`src/rtl/state_hex_display.sv`:
```
// Registered one-hot state to per-digit hex code lookup, with illegal-state
// detection, per-digit blinking, display hold and a state-change pulse.
module state_hex_display #(
    parameter int                                 NUM_STATES = 7,
    parameter int                                 NUM_DIGITS = 6,
    parameter logic [NUM_STATES*NUM_DIGITS*4-1:0] MSG_TABLE  = {24'h666666, 24'h555555,
                                                                24'h444444, 24'h333333,
                                                                24'h222222, 24'h111111,
                                                                24'h000000},
    parameter logic [3:0]                         ERR_CODE   = 4'hE,
    parameter int                                 BLINK_DIV  = 25_000_000,
    parameter logic [NUM_DIGITS-1:0]              BLINK_MASK = '1
) (
    input  logic                    clk,
    input  logic                    reset,
    input  logic [NUM_STATES-1:0]   state_in,
    input  logic                    hold,
    input  logic                    blink_en,
    output logic [NUM_DIGITS*4-1:0] hex_out,
    output logic [NUM_DIGITS-1:0]   hex_blank,
    output logic                    illegal_state,
    output logic                    state_change
);
    localparam int               HEX_W    = NUM_DIGITS * 4;
    localparam int               CNT_W    = $clog2(BLINK_DIV);
    localparam logic [CNT_W-1:0] CNT_LAST = CNT_W'(BLINK_DIV - 1);
    localparam logic [HEX_W-1:0] ERR_VEC  = {NUM_DIGITS{ERR_CODE}};

    function automatic logic is_one_hot(input logic [NUM_STATES-1:0] s);
        int ones;
        ones = 0;
        for (int i = 0; i < NUM_STATES; i++) begin
            if (s[i]) ones++;
        end
        return (ones == 1);
    endfunction

    // OR-reduction over table rows: only meaningful for one-hot input, so no priority.
    function automatic logic [HEX_W-1:0] lookup_codes(input logic [NUM_STATES-1:0] s);
        logic [HEX_W-1:0] codes;
        codes = '0;
        for (int i = 0; i < NUM_STATES; i++) begin
            if (s[i]) codes = codes | MSG_TABLE[i*HEX_W +: HEX_W];
        end
        return codes;
    endfunction

    logic [HEX_W-1:0]      hex_d, hex_q;
    logic                  illegal_d, illegal_q;
    logic                  change_d, change_q;
    logic [CNT_W-1:0]      cnt_d, cnt_q;
    logic                  phase_d, phase_q;
    logic [NUM_DIGITS-1:0] blank_d, blank_q;
    logic                  legal;
    logic [HEX_W-1:0]      sample_codes;

    always_comb begin
        legal        = is_one_hot(state_in);
        sample_codes = legal ? lookup_codes(state_in) : ERR_VEC;

        hex_d     = hex_q;
        illegal_d = illegal_q;
        change_d  = 1'b0;
        if (!hold) begin
            hex_d     = sample_codes;
            illegal_d = !legal;
            change_d  = (sample_codes != hex_q);
        end

        // A new message restarts the blink cycle so it always appears visible first.
        cnt_d   = cnt_q + CNT_W'(1);
        phase_d = phase_q;
        if (!blink_en || change_d) begin
            cnt_d   = '0;
            phase_d = 1'b0;
        end else if (cnt_q == CNT_LAST) begin
            cnt_d   = '0;
            phase_d = !phase_q;
        end

        blank_d = BLINK_MASK & {NUM_DIGITS{phase_d}};
    end

    always_ff @(posedge clk) begin
        if (reset) begin
            hex_q     <= '0;
            illegal_q <= 1'b0;
            change_q  <= 1'b0;
            cnt_q     <= '0;
            phase_q   <= 1'b0;
            blank_q   <= '0;
        end else begin
            hex_q     <= hex_d;
            illegal_q <= illegal_d;
            change_q  <= change_d;
            cnt_q     <= cnt_d;
            phase_q   <= phase_d;
            blank_q   <= blank_d;
        end
    end

    assign hex_out       = hex_q;
    assign hex_blank     = blank_q;
    assign illegal_state = illegal_q;
    assign state_change  = change_q;
endmodule

```
`config.mk`:
```
export PLATFORM = asap7
export DESIGN_NAME = state_hex_display
export DESIGN_NICKNAME = d
export VERILOG_FILES = /design/src/rtl/state_hex_display.sv
export SDC_FILE = /design/constraint.sdc
export NUM_CORES = 1
export LEC_CHECK = 0
export CAP_MARGIN = 30
export CORE_AREA = 1 1 11 11.2
export CORNER = TC
export CTS_CLUSTER_DIAMETER = 15
export DETAILED_ROUTE_END_ITERATION = 7
export DIE_AREA = 0 0 12 12.2
export DONT_BUFFER_PORTS = 1
export PLACE_DENSITY = 0.38
export SLEW_MARGIN = 30
export SYNTH_ARGS = -nofsm -noshare
export SYNTH_HDL_FRONTEND = slang
export SYNTH_SLANG_ARGS = --single-unit
```
`constraint.sdc`:
```
# times in ps, capacitances in fF
create_clock -name clk -period 580 [get_ports clk]
set_input_delay 29 -clock clk [delete_from_list [all_inputs] [get_ports clk]]
set_output_delay 29 -clock clk [all_outputs]
set_load 2 [all_outputs]
```
* Word level (Yosys, flattened, before mapping)
Cells that the tools add are included.
Word-level totals: register bits after elaboration 53
Cells by class: eq/ne operators 3, reduce and logical (&&, ||, !) cells 5, $add $sub $neg 7, muxes and demuxes 17
Operator list (count):
- $add A32 B2 Y32 const B | 6
- $mux W32 | 6
- $mux W23 | 3
- $mux W22 | 2
- $eq A32 B2 Y1 const B | 1
- $add A25 B1 Y25 const B | 1
- $eq A25 B25 Y1 const B | 1
- $mux W24 | 1
- $ne A24 B24 Y1 | 1
- $mux W21 | 1
- $mux W1 | 4
- $logic_not A1 Y1 | 3
- $reduce_or A3 Y1 | 1
- $logic_or A1 B1 Y1 | 1

* Logic depth before layout (Yosys ltp)
depth after elaboration 19, gate-level depth with buffers 9, mapped depth without buffers 7

* Worst setup path after synthesis
Ideal clock, no wire load.
path type flip-flop to flip-flop, start register cnt_q[0], end register cnt_q[21], stages on the path, launching flop included 9, required time 565.2 ps, clock period less this slack 390.9 ps, path slack 189.1 ps, arrival time 376.2 ps, setup time 14.8 ps, path buffers 1, path through DFFHQNx1 -> OR5x1 -> OR5x1 -> BUFx3 -> OR3x2 -> OR3x1 -> OR3x1 -> XOR2x2 -> AND2x4
Between the ends: word-level cells in the longest chain between the ends 2, elaborated cells on any way between the ends 3, those cells by class 1 x add/sub; 1 x eq/ne; 1 x reduce/logical
RTL lines:
- from (decl) | RTL line 51 | logic [CNT_W-1:0] cnt_d, cnt_q;
- from (signal assigned) | RTL line 96 | cnt_q <= cnt_d;
- parallel branches: the longest is 2 deep, another holds $add A25 B1 Y25
Parallel ways; which one is timed is not known. A chain may end at the register's enable or synchronous reset.

* Worst setup path in the final report
Ends and elaborated chain as after synthesis.

==> metrics <==
DRT iter0 DRCs=25; Die ar.=146.4 sq um; most frequent cells in the layout=DFFHQNx1, AND3x1, AND2x2; FF/Latch Area=9.040 sq um; Worst Hold Class=in -> reg; synth warn=1; first-pass GRT wire length=a little over 600 um; Starting Density=0.2431; CP max stage cell=OR5x1; RSZ-0062 raised after global routing=no; share of cells above drive strength 1=0.3353; root buf cell=BUFx2; Post-Route WL=372 um; Crit path max-delay family=simple AND/OR/NAND/NOR gates; synth top area cells=DFFHQNx1, BUFx2, XOR2x2; Max Fclk=between 2000 and 2500 MHz; vias in the first global route=1364; Yosys top cell by area=DFFHQNx1; DP HPWL=277.4 um; crit share post-route=0.7217; CTS H-tree depth=2; Die Span Y=12.20 um; FF+latch count, synth=31; cts repair resizes=0; fin util=0.2546; Clock transition at path regs=30 ps; CP endpoint kind=flop; largest net degree at the start of global routing=24; post-synthesis cell count=188; worst-path cell chain=OR5x1 > OR5x1 > OR3x2 > OR3x1 > OR3x1 > XOR2x2 > AND2x4; clock latency at the later pin of the worst-skew pair=51 ps; area of the mapped netlist=24.13 sq um; final cell area excluding filler cells=25.27 sq um; via count=1380; Rows=37; drt pass-1 iters=3; synthesized area per cell=0.1284 sq um; nets=183; WP buf/inv=0; leakage power=20.61 nW; clock skew=5.065 ps; Sink Count=31; Least-Margin Pin Slew=144.4 ps; area fraction of the dominant cell type after synthesis=0.3746; Core Footprint=99.26 sq um; status=complete, no violations; Num CTS Buffers=5; dpl cell area=around 24 sq um; Vias per Instance=roughly 5.6; # diodes=0; Fin. Hold Viols=0; fin. max-slew vios=0; post-route setup TNS=0 ps; Critical Path AT=459 ps; Crit path required time=just over 600 ps; Mapped Nets=199; Peak VDD IR=around 1.2 mV; GR Overflow Total=0; antenna-violating nets left=0; WL per Instance=about 1.5 um; Port-buffer cells=0; most common cell after layout, fill and taps aside=DFFHQNx1; RePlAce Congestion=0.5166; CTS tree=done; min cycle time layout=418.6 ps; asr flop ratio synth=0; Area Growth Syn to Fin=4.712%; Crit path largest cell delay=~74 ps; Die Width=12 um; I/O Pins=43; fill cell count=approximately 420; startpoint types=flop; Max Cap Viol=0; main flop type after synthesis=DFFHQNx1; critical path type=reg -> reg; Multi-input gate area=12.29 sq um; post-synth cell types=30; Max FO, Critical Path=6; CTS max path bufs=2; register area share after synthesis=0.3746; PD cells=4527 mW/mm^2; Max transition margin=0.5489; Post-CTS Setup Inserts=0; Overall Global Routing Usage=0.03237; # DRC=0; Hold Slack=approximately 4.3 ps; setup violators final=0
[sequential cells by signal, indices dropped and copies added, names as in the netlist]
| signal | flops |
|---|---|
| hex_out | 4 |
| hex_blank | 1 |
| cnt_q | 25 |
| state_change | 1 |
[metal layers]
layer  track usage  vias up  routed length [um]
M4         0.01631       29                  28
M1               -      577                   -
M6               0        0                   0
M7               0        -                   0
M5         0.01574        0                  16
M2         0.06438      713                 155
M3         0.06273       61                 171
[cell type report]
type                            count  area share
Multi-Input combinational cell    114      0.4864
Tap cell                           74     0.08540
Sequential cell                    31      0.3578
Inverter                           12     0.02077
Timing Repair Buffer                8     0.02308
Clock buffer                        8     0.02654
[synth_stat cells (2+ instances only)]
cell,count
XOR2x2,9
INVx1,12
AO22x1,2
AND3x1,16
NOR3x1,2
OR3x1,8
OAI21x1,9
XNOR2x2,5
OR5x1,2
DFFHQNx1,31
AND4x1,3
AND2x2,16
OA211x2,2
AO221x1,3
BUFx2,30
NOR2x1,4
OR4x1,6
NAND2x1,11
OR2x2,6
[path summary, 6_finish.rpt]
path,start,to,slack (ps),cells after the start
min,hold,hex_out[19],4,3
max reg2reg,cnt_q[0],cnt_q[21],161,7
max,cnt_q[0],cnt_q[21],161,7
min reg2reg,cnt_q[4],cnt_q[4],67,2
[per-stage QoR]
step | instances | total power, mW | setup WS, ps
6_report | 247 | 0.1144 | 161.4
5_1_grt | 247 | 0.1179 | 150.9
4_1_cts | 245 | 0.1153 | 162.5
3_5_place_dp | 231 | 0.07793 | 164.3
3_3_place_gp | 231 | 0.07785 | 169.7
2_1_floorplan | 188 | 0.08011 | 189.1
[report_power, final]
| part | switching (mW) | internal (mW) |
|---|---|---|
| logic | 0.00701 | 0.00508 |
| clock network | 0.0213 | 0.0167 |
| registers | 0.000713 | 0.0635 |
| total | 0.0291 | 0.0853 |
[what timing repair did]
action | in CTS | in global routing
setup endpoints to repair | 0 | 0
hold buffers | 6 | 2
hold endpoints to repair | 8 | 1
[tightest hold or removal path: stages]
cell	delay [ps]
NOR2x1	13
AOI211x1	11
BUFx2	19
[cells by family after synthesis]
| group | after synthesis | synth area share |
|---|---|---|
| AO/OA/AOI/OAI | 22 | 0.1130 |
| XOR/XNOR | 14 | 0.09305 |
| buffers and inverters | 43 | 0.1160 |
| flip-flops | 31 | 0.3746 |
| AND/OR/NAND/NOR | 78 | 0.3033 |
Note: power is estimated with default switching activity, not from simulation.
